File: config.mk
export PLATFORM = ihp-sg13g2
export DESIGN_NAME = vpm_issue_ctrl
export DESIGN_NICKNAME = d
export VERILOG_FILES = /design/src/rtl/vpm_pkg.sv /design/src/rtl/vpm_rr_arb2.sv /design/src/rtl/vpm_issue_ctrl.sv
export SDC_FILE = /design/constraint.sdc
export NUM_CORES = 1
export LEC_CHECK = 0
export ABC_AREA = 1
export BUFFER_PORTS_ARGS = -buffer_cell sg13g2_buf_2
export CAP_MARGIN = 20
export CORE_UTILIZATION = 25
export DETAILED_ROUTE_END_ITERATION = 16
export GPL_TIMING_DRIVEN = 0
export MAX_ROUTING_LAYER = Metal4
export PLACE_DENSITY = 0.56
export SYNTH_ARGS = -nofsm -noshare
export SYNTH_HDL_FRONTEND = slang
export SYNTH_SLANG_ARGS = --single-unit
export TNS_END_PERCENT = 30
File: constraint.sdc
create_clock -name clk -period 1.2 [get_ports clk]
set_input_delay 0.24 -clock clk [delete_from_list [all_inputs] [get_ports clk]]
set_output_delay 0.24 -clock clk [all_outputs]
set_load 0.1 [all_outputs]
File: src/rtl/vpm_pkg.sv
// Shared definitions for the VPM issue controller: precision codes,
// controller state encoding and the legal settle-time range.
package vpm_pkg;

    // Precision codes carried on req_prec / mul_prec{1,0}
    localparam logic [1:0] PREC_8   = 2'b00;
    localparam logic [1:0] PREC_16  = 2'b01;
    localparam logic [1:0] PREC_32  = 2'b10;
    localparam logic [1:0] PREC_BAD = 2'b11;

    // Legal range of the multicycle settle time and the wait counter width
    localparam int unsigned MUL_LAT_MIN = 1;
    localparam int unsigned MUL_LAT_MAX = 8;
    localparam int unsigned CNT_W       = 3;

    typedef enum logic [1:0] {
        ST_IDLE = 2'd0,
        ST_WAIT = 2'd1,
        ST_RESP = 2'd2
    } vpm_state_e;

    function automatic logic prec_is_legal(input logic [1:0] prec);
        return prec != PREC_BAD;
    endfunction

endpackage

File: src/rtl/vpm_rr_arb2.sv
// Two-input round-robin arbiter. A lone requester always wins; on a tie
// the requester named by ptr wins. Purely combinational.
module vpm_rr_arb2 (
    input  logic [1:0] req,
    input  logic       ptr,
    output logic [1:0] grant,
    output logic       gid
);

    // Grant decode from the request vector and the priority pointer
    always_comb begin
        grant = '0;
        case (req)
            2'b01:   grant = 2'b01;
            2'b10:   grant = 2'b10;
            2'b11:   grant = ptr ? 2'b10 : 2'b01;
            default: grant = '0;
        endcase
        gid = grant[1];
    end

endmodule

File: src/rtl/vpm_issue_ctrl.sv
// Issue controller sharing one combinational VPM between two requesters.
// Round-robin accept, registered VPM operands, MUL_LAT settle cycles, then
// the 64-bit product is returned on a valid/ready response channel.
// Optional performance counters are built when VPM_PERF_EN is defined.
module vpm_issue_ctrl
    import vpm_pkg::*;
#(
    parameter int unsigned MUL_LAT = 2
) (
    input  logic        clk,
    input  logic        rst_n,
    input  logic [1:0]  req_valid,
    output logic [1:0]  req_ready,
    input  logic [63:0] req_a,
    input  logic [63:0] req_b,
    input  logic [1:0]  req_sa,
    input  logic [1:0]  req_sb,
    input  logic [3:0]  req_prec,
    output logic [31:0] mul_a,
    output logic [31:0] mul_b,
    output logic        mul_sa,
    output logic        mul_sb,
    output logic        mul_prec1,
    output logic        mul_prec0,
    input  logic [63:0] mul_out,
    output logic        rsp_valid,
    input  logic        rsp_ready,
    output logic [63:0] rsp_data,
    output logic        rsp_id,
    output logic        rsp_err,
    output logic        busy,
    output logic [31:0] perf_ops,
    output logic [31:0] perf_stall
);

    if (MUL_LAT < MUL_LAT_MIN || MUL_LAT > MUL_LAT_MAX) begin : g_bad_mul_lat
        $error("vpm_issue_ctrl: MUL_LAT out of range 1..8");
    end

    localparam logic [CNT_W-1:0] CNT_LOAD = CNT_W'(MUL_LAT - 1);

    vpm_state_e        state_q, state_d;
    logic              ptr_q, ptr_d;
    logic [CNT_W-1:0]  cnt_q, cnt_d;
    logic [31:0]       mul_a_q, mul_a_d;
    logic [31:0]       mul_b_q, mul_b_d;
    logic              mul_sa_q, mul_sa_d;
    logic              mul_sb_q, mul_sb_d;
    logic [1:0]        mul_prec_q, mul_prec_d;
    logic [63:0]       rsp_data_q, rsp_data_d;
    logic              rsp_id_q, rsp_id_d;
    logic              rsp_err_q, rsp_err_d;

    logic [1:0]        grant;
    logic              gid;
    logic              accept;
    logic              handshake;
    logic [31:0]       sel_a, sel_b;
    logic              sel_sa, sel_sb;
    logic [1:0]        sel_prec;

    vpm_rr_arb2 u_arb (
        .req   (req_valid),
        .ptr   (ptr_q),
        .grant (grant),
        .gid   (gid)
    );

    // Accept only while idle; pick the winning requester's payload
    always_comb begin
        req_ready = (state_q == ST_IDLE) ? grant : 2'b00;
        accept    = |req_ready;
        handshake = (state_q == ST_RESP) && rsp_ready;
        sel_a     = gid ? req_a[63:32]   : req_a[31:0];
        sel_b     = gid ? req_b[63:32]   : req_b[31:0];
        sel_sa    = gid ? req_sa[1]      : req_sa[0];
        sel_sb    = gid ? req_sb[1]      : req_sb[0];
        sel_prec  = gid ? req_prec[3:2]  : req_prec[1:0];
    end

    // Next-state logic: accept/issue, settle countdown, response hold
    always_comb begin
        state_d    = state_q;
        ptr_d      = ptr_q;
        cnt_d      = cnt_q;
        mul_a_d    = mul_a_q;
        mul_b_d    = mul_b_q;
        mul_sa_d   = mul_sa_q;
        mul_sb_d   = mul_sb_q;
        mul_prec_d = mul_prec_q;
        rsp_data_d = rsp_data_q;
        rsp_id_d   = rsp_id_q;
        rsp_err_d  = rsp_err_q;

        case (state_q)
            ST_IDLE: begin
                if (accept) begin
                    ptr_d    = ~gid;
                    rsp_id_d = gid;
                    if (prec_is_legal(sel_prec)) begin
                        mul_a_d    = sel_a;
                        mul_b_d    = sel_b;
                        mul_sa_d   = sel_sa;
                        mul_sb_d   = sel_sb;
                        mul_prec_d = sel_prec;
                        cnt_d      = CNT_LOAD;
                        state_d    = ST_WAIT;
                    end else begin
                        // Illegal code never reaches the VPM; mul_* keep the last issue
                        rsp_data_d = '0;
                        rsp_err_d  = 1'b1;
                        state_d    = ST_RESP;
                    end
                end
            end
            ST_WAIT: begin
                if (cnt_q == '0) begin
                    rsp_data_d = mul_out;
                    rsp_err_d  = 1'b0;
                    state_d    = ST_RESP;
                end else begin
                    cnt_d = cnt_q - CNT_W'(1);
                end
            end
            ST_RESP: begin
                if (rsp_ready) begin
                    state_d = ST_IDLE;
                end
            end
            default: state_d = ST_IDLE;
        endcase
    end

    // State, operand and response registers
    always_ff @(posedge clk or negedge rst_n) begin
        if (!rst_n) begin
            state_q    <= ST_IDLE;
            ptr_q      <= 1'b0;
            cnt_q      <= '0;
            mul_a_q    <= '0;
            mul_b_q    <= '0;
            mul_sa_q   <= 1'b0;
            mul_sb_q   <= 1'b0;
            mul_prec_q <= '0;
            rsp_data_q <= '0;
            rsp_id_q   <= 1'b0;
            rsp_err_q  <= 1'b0;
        end else begin
            state_q    <= state_d;
            ptr_q      <= ptr_d;
            cnt_q      <= cnt_d;
            mul_a_q    <= mul_a_d;
            mul_b_q    <= mul_b_d;
            mul_sa_q   <= mul_sa_d;
            mul_sb_q   <= mul_sb_d;
            mul_prec_q <= mul_prec_d;
            rsp_data_q <= rsp_data_d;
            rsp_id_q   <= rsp_id_d;
            rsp_err_q  <= rsp_err_d;
        end
    end

    assign mul_a     = mul_a_q;
    assign mul_b     = mul_b_q;
    assign mul_sa    = mul_sa_q;
    assign mul_sb    = mul_sb_q;
    assign mul_prec1 = mul_prec_q[1];
    assign mul_prec0 = mul_prec_q[0];
    assign rsp_valid = (state_q == ST_RESP);
    assign rsp_data  = rsp_data_q;
    assign rsp_id    = rsp_id_q;
    assign rsp_err   = rsp_err_q;
    assign busy      = (state_q != ST_IDLE);

`ifdef VPM_PERF_EN
    logic [31:0] perf_ops_q, perf_ops_d;
    logic [31:0] perf_stall_q, perf_stall_d;

    // Saturating event counters for completed responses and blocked cycles
    always_comb begin
        perf_ops_d   = perf_ops_q;
        perf_stall_d = perf_stall_q;
        if (handshake && (perf_ops_q != '1)) begin
            perf_ops_d = perf_ops_q + 32'd1;
        end
        if ((|req_valid) && !accept && (perf_stall_q != '1)) begin
            perf_stall_d = perf_stall_q + 32'd1;
        end
    end

    // Counter registers, cleared only by reset
    always_ff @(posedge clk or negedge rst_n) begin
        if (!rst_n) begin
            perf_ops_q   <= '0;
            perf_stall_q <= '0;
        end else begin
            perf_ops_q   <= perf_ops_d;
            perf_stall_q <= perf_stall_d;
        end
    end

    assign perf_ops   = perf_ops_q;
    assign perf_stall = perf_stall_q;
`else
    assign perf_ops   = '0;
    assign perf_stall = '0;
`endif

endmodule

==> results of run 1 <==
-- registers in the layout, summed over array words and instances (netlist names) --
register	flops
rsp_data	64
state_q	2
rsp_id	1
mul_b	32
ptr_q	1
mul_prec_q	2
cnt_q	3
mul_sb	1
mul_a	32
mul_sa	1
rsp_err	1
-- worst register-to-register path, delay by kind of cell (launching register included) --
family,cells,stage delay [ns]
flip-flops,1,0.19
AO/OA/AOI/OAI,1,0.07
buffers and inverters,15,0.97
-- through the flow --
step	utilization	hold slack [ns]	power [uW]
detailed placement	0.3353	0.2606	26400
CTS	0.3919	0.06683	34430
global route	0.4038	0.06943	36720
global placement	0.3230	0.2566	25840
finish	0.4038	0.09204	35320
floorplan	-	0.2472	22240
-- metal layers --
metal | wire (um) | part of all wire | track usage
Metal5 | 0 | 0 | -
Metal4 | 973 | 0.022 | 0.0002438
Metal3 | 19890 | 0.45 | 0.1293
Metal2 | 23500 | 0.53 | 0.1921
-- how the worst max path moves through the flow --
stage	startpoint	end	slack [ns]	depth (start not counted)
2_1_floorplan	req_valid[0]	rsp_data[24]$_DFFE_PN0P_	0.08	13
3_3_place_gp	rst_n	mul_b[0]$_DFFE_PN0P_	-1.23	1
3_5_place_dp	req_valid[0]	mul_a[23]$_DFFE_PN0P_	-1.01	15
4_1_cts	ptr_q$_DFFE_PN0P_	mul_b[2]$_DFFE_PN0P_	-0.15	15
5_1_grt	ptr_q$_DFFE_PN0P_	req_ready[1]	-0.22	6
6_report	state_q[0]$_DFFE_PN0P_	req_ready[0]	-0.14	5
-- layout by cell type (no fill, tap or decap) --
master,netlist,final
mux2_1,2,2
inv_1,8,16
buf_16,5,52
buf_1,90,152
dfrbpq_1,140,137
a21oi_1,3,2
buf_8,9,57
nand2_1,170,135
buf_4,5,15
buf_2,21,379
nand2b_1,67,67
nor2_2,1,3
a21o_1,1,1
tielo,1,64
inv_4,0,1
inv_2,4,7
nor2b_1,64,64
o21ai_1,135,135
dfrbpq_2,0,3
nand4_1,66,66
nand2_2,45,80
a21oi_2,0,1
nand3_1,7,7
-- final cells by class --
type,count,area [um^2],share of cell area
sequential,140,6864,0.3253
multi-input combinational,563,5160,0.2446
inverter,12,83.46,0.003956
clock inverter,12,65.32,0.003096
buffer,128,1646,0.07799
timing repair buffer,478,5313,0.2518
tie,64,464.5,0.02201
clock buffer,49,1504,0.07129
-- where the power goes --
group          total, uW  switching [uW]  internal (uW)
registers          10400             797           9580
logic              19200           12800           6320
clock network       5790            1810           3980
-- cell families (layout without fill, tap and decap cells) --
logic type | after synthesis | count (layout) | share of synthesized area
multiplexers | 2 | 2 | 0.002726
flip-flops | 140 | 140 | 0.5151
other | 1 | 64 | 0.0005451
buffers and inverters | 142 | 679 | 0.1072
AND/OR/NAND/NOR | 422 | 422 | 0.2794
AO/OA/AOI/OAI | 139 | 139 | 0.09499
-- what timing repair did --
item,in CTS,in global routing
resized for setup,163,74
setup endpoints to repair,146,142
pin swaps,54,13
setup buffers,38,11
hold endpoints to repair,0,0
-- synthesized netlist by cell type (3+ instances only) --
cell	number	area share
nand3_1	7	0.0048
nand2b_1	67	0.046
nand2_2	45	0.037
inv_2	4	0.0022
buf_8	9	0.016
buf_2	21	0.014
buf_1	90	0.049
nand2_1	170	0.093
buf_16	5	0.017
o21ai_1	135	0.092
dfrbpq_1	140	0.52
nand4_1	66	0.054
a21oi_1	3	0.0020
inv_1	8	0.0033
nor2b_1	64	0.044
buf_4	5	0.0055
==> impl_metrics.toml, run 1 <==
[drt]
postRouteAntennaNets = 0
drc_errors = 0
drt_iter0_markers = 328
num_vias = 7588
vias_per_cell = 5.248
drt_wl_total_um = 44360
drt-pass1-iter-count = 5
wl_per_cell_um = 30.68

[run_status]
violations = "fanout limit, setup timing"
status = "finished with violations"

[critical_path]
crit_slowest_cell = "dfrbpq_2"
path_class = "flip-flop to output pin"
worstReg2RegEnd = "ptr_q$_DFFE_PN0P_"
cp_max_fo = 4
end_kind = "output pin"
crit_required_ns = 0.96
crit-reg2reg-launch = "ptr_q$_DFFE_PN0P_"
rr_worst_depth = 16
slowest_delay_ns = 0.19
critPathTopFamily = "simple AND/OR/NAND/NOR gates"
rrSetupSlack_ns = -0.14
crit_arrival_ns = 1.10
cp-start-kind = "flip-flop"
cp_cell_sequence = "nor2_2, nand3_1, buf_2, inv_2, buf_8"
critPathBufInv = 3

[grt]
grt_first_pass_wirelength_um = 62630
track_usage = 0.1089
grt_pass1_vias = 8114
antenna_found_initial = 0
grt_max_degree = 17
grt.overflow.total = 0

[sta]
worst_slew_pin_slew_ns = 0.2700
drv_fanout = 1
slew_viol_final = 0
setup_viol = 113
hold_viol = 0
skew_ns = 0.007750
rsz0062_at_grt = "yes"
fin_ws_ns = -0.1438
period_share = 1.120
max_slew_margin = 0.8923
setup_tns_ns = -7.359
max_freq_mhz = 744.2
min_period_ns = 1.344

[floorplanning]
die_h_um = 265.8
die-area_um2 = 70640
coreArea_um2 = 52250
taps = 0
io_pins = 407
rows = 60
die_w_um = 265.8
initial_utilization = 0.2548

[yosys]
synth-main-ff-cell = "dfrbpq_1"
seq_area_frac_synth = 0.5151
ys_ff_latch = 140
post_synth.cell_area_avg_um2 = 15.74
syn_area_um2 = 13310
ys_types = 21
synth_warnings = 1
synth_cells = 846

[power]
leakagePower_uw = 2.118
vdd_drop_max_mv = 34.68
pwr_density_cell_nw_per_um2 = 1674

[clocking]
clk_path_buf_depth = 3
cts-buffers-inserted = 49
h-tree-depth = 5
cts_tree = "done"
hold_buffers = 0
clock-sinks = 140
insertion_delay_ns = 0.37
path_clk_slew_ns = 0.03
root_buffer = "buf_8"

[layout]
nNetsFinal = 1641
drive_gt1_frac = 0.4136
n_antenna_cell = 0
fillers = 3308
area_delta_synth_final_pct = 58.48
finish.instance_area_um2 = 21100
final_cell_count_no_fill = 1446

[place]
place_area_um2 = 17520
io_buffers = 342
dpl.hpwl_um = 35420
globalplace.congestion = 0.7349
post-place-ws_ns = -1.005
place_inst = 1340

[worst_hold_path]
hold_depth = 3
holdPathEnd = "state_q[1]$_DFFE_PN0P_"
min_path_type = "primary input to flip-flop"
hp-start = "rsp_ready"

[job]
drv_cap = 0
Note: power is estimated with default switching activity, not from simulation.
==> inputs of run 2 (changes only) <==
==> constraint.sdc (replaced) <==
create_clock -name clk -period 1.2 [get_ports clk]
set_input_delay 0.24 -clock clk [delete_from_list [all_inputs] [get_ports clk]]
set_output_delay 0.24 -clock clk [all_outputs]
set_load 0.02 [all_outputs]
==> impl_metrics.toml, run 2 (synthesis results as in run 1) <==
[sta]
holdWs_ns = 0.08837
fin_ws_ns = -0.1312
worst_slew_pin_slew_ns = 0.2489
max_slew_margin = 0.9007
rsz0062_at_grt = "yes"
min_period_ns = 1.331
setup_viol = 127
skew_ns = 0.02099
slew_viol_final = 0
hold_viol = 0
max_freq_mhz = 751.2
drv_fanout = 1
period_share = 1.109

[critical_path]
path_class = "flip-flop to flip-flop"
rrSetupSlack_ns = -0.13
slowest_delay_ns = 0.19
crit_slowest_cell = "dfrbpq_2"
crit-reg2reg-launch = "ptr_q$_DFFE_PN0P_"
cp-start-kind = "flip-flop"
cp_common_cell = "nand2_2"
cp_max_fo = 7
rr_worst_depth = 16
end_kind = "flip-flop"
cp_cell_sequence = "inv_2, nand2_2, buf_2, nand3_1, nand2_2, nand2_2, nand2_2, nand3_1, buf_4, buf_16, buf_16, buf_16, buf_1, buf_8, nand2_2, nand2_2"
crit_arrival_ns = 1.60
crit_required_ns = 1.47
worstReg2RegEnd = "rsp_data[58]$_DFFE_PN0P_"

[power]
leakagePower_uw = 2.128
vdd_drop_max_mv = 41.71
finalPower_uw = 28170
pwr_density_cell_nw_per_um2 = 1355

[drt]
drc_errors = 0
postRouteAntennaNets = 0
wl_metal2_um = 23620
num_vias = 7569
wl_per_cell_um = 30.93
wl_metal3_um = 19960
drt_iter0_markers = 385
vias_per_cell = 5.260
dr_wl_metal4_um = 934
drt_wl_total_um = 44510
drt-pass1-iter-count = 4

[worst_hold_path]
min_path_type = "primary input to flip-flop"
holdPathEnd = "state_q[1]$_DFFE_PN0P_"
hp-start = "rsp_ready"
hold_depth = 3

[clocking]
cts_tree = "done"
cts-buffers-inserted = 49
path_clk_slew_ns = 0.03
clk_path_buf_depth = 3
insertion_delay_ns = 0.38
root_buffer = "buf_8"
clock-sinks = 140
h-tree-depth = 5

[floorplanning]
initial_utilization = 0.2548
taps = 0
die_h_um = 265.8
die-area_um2 = 70640
io_pins = 407
rows = 60
die_w_um = 265.8
coreArea_um2 = 52250

[grt]
track_usage = 0.1089
grt_max_degree = 17
grt_pass1_vias = 8134
antenna_found_initial = 0
grt_first_pass_wirelength_um = 62650
grt.overflow.total = 0

[place]
dpl.hpwl_um = 35830
io_buffers = 342
globalplace.congestion = 0.7400

[layout]
nNetsFinal = 1634
drive_gt1_frac = 0.4072
largest_reg_flops = 64
mostFrequentLayoutCells = "buf_2, nand2_1, buf_1"
n_antenna_cell = 0
final_common_cell = "buf_2"
area_delta_synth_final_pct = 56.17

[run_status]
status = "finished with violations"
violations = "fanout limit, setup timing"

[job]
drv_cap = 0
run 2: layer usage:
metal | vias to the layer above | share of wire | global-route usage
Metal1 | 3958 | - | -
Metal5 | - | 0 | -
Metal3 | 101 | 0.45 | 0.1303
Metal4 | 0 | 0.021 | 0.001341
Metal2 | 3510 | 0.53 | 0.1895
run 2: per-stage QoR:
step | util | cells | cell area [um^2] | TNS, ns | worst slack [ns]
after floorplan | - | 909 | 13770 | 0 | 0.09099
after global placement | 0.3229 | 1251 | 16870 | -163.99 | -1.182
after detailed placement | 0.3354 | 1341 | 17530 | -109.99 | -1.036
after CTS | 0.3899 | 1424 | 20370 | -8.065 | -0.1194
after global routing | 0.3979 | 1439 | 20790 | -18.51 | -0.2093
final | 0.3979 | 1439 | 20790 | -8.867 | -0.1312
run 2: critical path: cells and delay by family, from the launching register on:
| kind | cells | cell delay, ns |
|---|---|---|
| flops | 1 | 0.19 |
| buf+inv | 8 | 0.57 |
| simple gates | 8 | 0.44 |
run 2: area by class of cell:
type	count	area [um^2]
Timing Repair Buffer	470	5131
Multi-Input combinational cell	563	5111
Fill cell	3337	31460
Buffer	129	1575
Inverter	12	78.02
Sequential cell	140	6864
Tie cell	64	464.5
Clock inverter	12	65.32
Clock buffer	49	1504
run 2: worst max path at each step:
stage	startpoint	to	slack [ns]
final	ptr_q$_DFFE_PN0P_	rsp_data[58]$_DFFE_PN0P_	-0.13
after floorplan	req_valid[0]	rsp_data[24]$_DFFE_PN0P_	0.09
after global placement	rst_n	mul_a[27]$_DFFE_PN0P_	-1.18
after detailed placement	req_valid[0]	mul_b[11]$_DFFE_PN0P_	-1.04
after CTS	ptr_q$_DFFE_PN0P_	rsp_data[59]$_DFFE_PN0P_	-0.12
after global routing	ptr_q$_DFFE_PN0P_	rsp_data[62]$_DFFE_PN0P_	-0.21
run 2: power by group:
group,internal [uW],switching [uW],total [uW]
Combinational,5910,6070,12000
Sequential,9580,789,10400
Clock,3980,1830,5820
Total,19500,8700,28200
run 2: timing repair:
action,in CTS,in global routing
gates resized for setup,165,50
setup endpoints to repair,146,139
setup buffers,22,16
hold buffers,0,0
cloned,0,0
pin swaps,56,16
==> inputs of run 3 (changes only) <==
--- a/config.mk
+++ b/config.mk
@@ -5,14 +5,15 @@
 export SDC_FILE = /design/constraint.sdc
 export NUM_CORES = 1
 export LEC_CHECK = 0
-export ABC_AREA = 1
+export ABC_AREA = 0
 export BUFFER_PORTS_ARGS = -buffer_cell sg13g2_buf_2
 export CAP_MARGIN = 20
 export CORE_UTILIZATION = 25
 export DETAILED_ROUTE_END_ITERATION = 16
 export GPL_TIMING_DRIVEN = 0
 export MAX_ROUTING_LAYER = Metal4
-export PLACE_DENSITY = 0.56
+export PLACE_DENSITY = 0.57
+export RECOVER_POWER = 100
 export SYNTH_ARGS = -nofsm -noshare
 export SYNTH_HDL_FRONTEND = slang
 export SYNTH_SLANG_ARGS = --single-unit
==> impl_metrics.toml, run 3 <==
[place]
post-place-ws_ns = -0.8138
dpl.hpwl_um = 31630
place_inst = 1096
globalplace.congestion = 0.7335
io_buffers = 341

[sta]
setup_tns_ns = -0.08177
max_slew_margin = 0.8782
slew_viol_final = 0
hold_viol = 0
skew_ns = 0.005630
holdWs_ns = 0.03260
period_share = 1.041
drv_fanout = 1
worst_slew_pin_slew_ns = 0.3055
min_period_ns = 1.249
max_freq_mhz = 800.5
setup_viol = 3
fin_ws_ns = -0.04929
rsz0062_at_grt = "yes"

[drt]
drt_wl_total_um = 39210
drt_iter0_markers = 199
postRouteAntennaNets = 0
drt-pass1-iter-count = 4
dr_wl_metal4_um = 433
wl_metal2_um = 22090
drc_errors = 0
num_vias = 6177
wl_per_cell_um = 32.84
vias_per_cell = 5.173
wl_metal3_um = 16680

[critical_path]
end_kind = "output pin"
cp_max_fo = 4
critPathBufInv = 4
slowest_delay_ns = 0.19
cp_common_cell = "buf_8"
crit_slowest_cell = "dfrbpq_2"
critPathTopFamily = "buffers and inverters"
cp-start-kind = "flip-flop"
crit_arrival_ns = 1.01
path_class = "flip-flop to output pin"
crit_required_ns = 0.96
cp_cell_sequence = "nor2b_2, nor2_2, buf_8, buf_16, nand2_2, inv_2, buf_8"

[clocking]
insertion_delay_ns = 0.37
clock-sinks = 140
path_clk_slew_ns = 0.03
clk_path_buf_depth = 3
cts_tree = "done"
root_buffer = "buf_8"
h-tree-depth = 5
cts-buffers-inserted = 49

[floorplanning]
rows = 58
io_pins = 407
die_h_um = 256.5
taps = 0
die_w_um = 256.5
coreArea_um2 = 48410
initial_utilization = 0.2533
die-area_um2 = 65770

[yosys]
synth_top_area_share = 0.5594
synth_cells = 631
post_synth.cell_area_avg_um2 = 19.43
yosysMostFrequentCell = "dfrbpq_1"
ys_types = 28
synth_warnings = 1
synth-main-ff-cell = "dfrbpq_1"
synthTopCellsByArea = "dfrbpq_1, mux2_1, nand2_1"
seq_area_frac_synth = 0.5594
synthTopCellsByCount = "dfrbpq_1, nand2_1, mux2_1"
yosysTopAreaCell = "dfrbpq_1"
syn_area_um2 = 12260
ys_ff_latch = 140

[layout]
drive_gt1_frac = 0.4062
final_common_cell = "buf_2"
area_delta_synth_final_pct = 58.15
largest_reg_flops = 64
nNetsFinal = 1389
mostFrequentLayoutCells = "buf_2, dfrbpq_1, mux2_1, nand2_1, buf_1"
final_cell_count_no_fill = 1194
n_antenna_cell = 0
fillers = 3032

[power]
vdd_drop_max_mv = 20.64
pwr_density_cell_nw_per_um2 = 1270
leakagePower_uw = 1.979

[run_status]
status = "finished with violations"
violations = "fanout limit, setup timing"

[grt]
use_metal2 = 0.1908
grt.busiest_layer = "Metal2"
grt_pass1_vias = 6687
track_usage = 0.1041
antenna_found_initial = 0
metal3_usage = 0.1178
grt_max_degree = 17
grt.overflow.total = 0
grt_first_pass_wirelength_um = 54650
grtUsagemetal4 = 0

[job]
drv_cap = 0

[worst_hold_path]
min_path_type = "primary input to flip-flop"
## run 3: cell types whose count changed in the layout (fill, tap and decap cells not counted), moves of 15 or more
| cell | delta |
|---|---|
| mux2_1 | +130 |
| nand2_2 | -66 |
| nand4_1 | -65 |
| nand2b_1 | -64 |
| o21ai_1 | -64 |
| nor2b_1 | -63 |
| buf_1 | -25 |
| buf_2 | -16 |
| nand2_1 | -15 |
## run 3: power by group
part / internal, uW / total, uW / switching (uW)
sequential: 9400 / 10100 / 687
clock: 3980 / 5760 / 1780
combinational: 4500 / 8780 / 4270
## run 3: cell type report
type,instances,area (um^2),share of cell area
buffer,101,1281,0.06607
clock buffer,49,1504,0.07758
clock inverter,12,65.32,0.003369
inverter,9,54.43,0.002807
multi-input combinational,378,4460,0.2300
sequential,140,6864,0.3540
tie,64,464.5,0.02396
timing repair buffer,441,4696,0.2422
## run 3: repair_timing
| item | in CTS | in global routing |
|---|---|---|
| hold buffers | 3 | 2 |
| pin swaps | 4 | 18 |
| setup endpoints to repair | 128 | 116 |
| endpoints found under the hold margin | 3 | 2 |
| setup buffers | 21 | 14 |
| resized for setup | 110 | 59 |
## run 3: stage by stage
step / total power, uW / area [um^2] / util
2_1_floorplan: 14290 / 12720 / -
3_3_place_gp: 17270 / 15810 / 0.3266
3_5_place_dp: 17570 / 16250 / 0.3358
4_1_cts: 24280 / 18710 / 0.3865
5_1_grt: 25860 / 19390 / 0.4005
6_report: 24630 / 19390 / 0.4005
## run 3: layer usage
metal / part of all wire / up-vias
Metal1: - / 3238
Metal2: 0.56 / 2882
Metal3: 0.43 / 57
Metal4: 0.011 / 0
Metal5: 0 / -
## run 3: kinds of logic after synthesis
kind of cell	Yosys count	synth area share
AO/OA/AOI/OAI	81	0.06052
buffers and inverters	112	0.07918
flip-flops	140	0.5594
multiplexers	132	0.1954
other	1	0.0005920
AND/OR/NAND/NOR	165	0.1049
## run 3: worst paths after layout
kind | startpoint | endpoint | slack [ns] | depth (start not counted)
worst max-delay path | ptr_q$_DFFE_PN0P_ | req_ready[1] | -0.05 | 7
worst min-delay path | mul_out[31] | rsp_data[31]$_DFFE_PN0P_ | 0.03 | 3
worst max register to register | ptr_q$_DFFE_PN0P_ | mul_b[15]$_DFFE_PN0P_ | 0 | 8
worst min register to register | rsp_err$_DFFE_PN0P_ | rsp_err$_DFFE_PN0P_ | 0.28 | 2
max in group asynchronous | rst_n | mul_a[15]$_DFFE_PN0P_ | 0.11 | 5
min in group asynchronous | rst_n | mul_b[7]$_DFFE_PN0P_ | 0.45 | 3
## run 3: worst reg2reg max path: cells and delay by family (launching register included)
kind	cells	stage delay, ns
buf+inv	4	0.33
flops	1	0.19
mux	1	0.16
simple gates	3	0.40
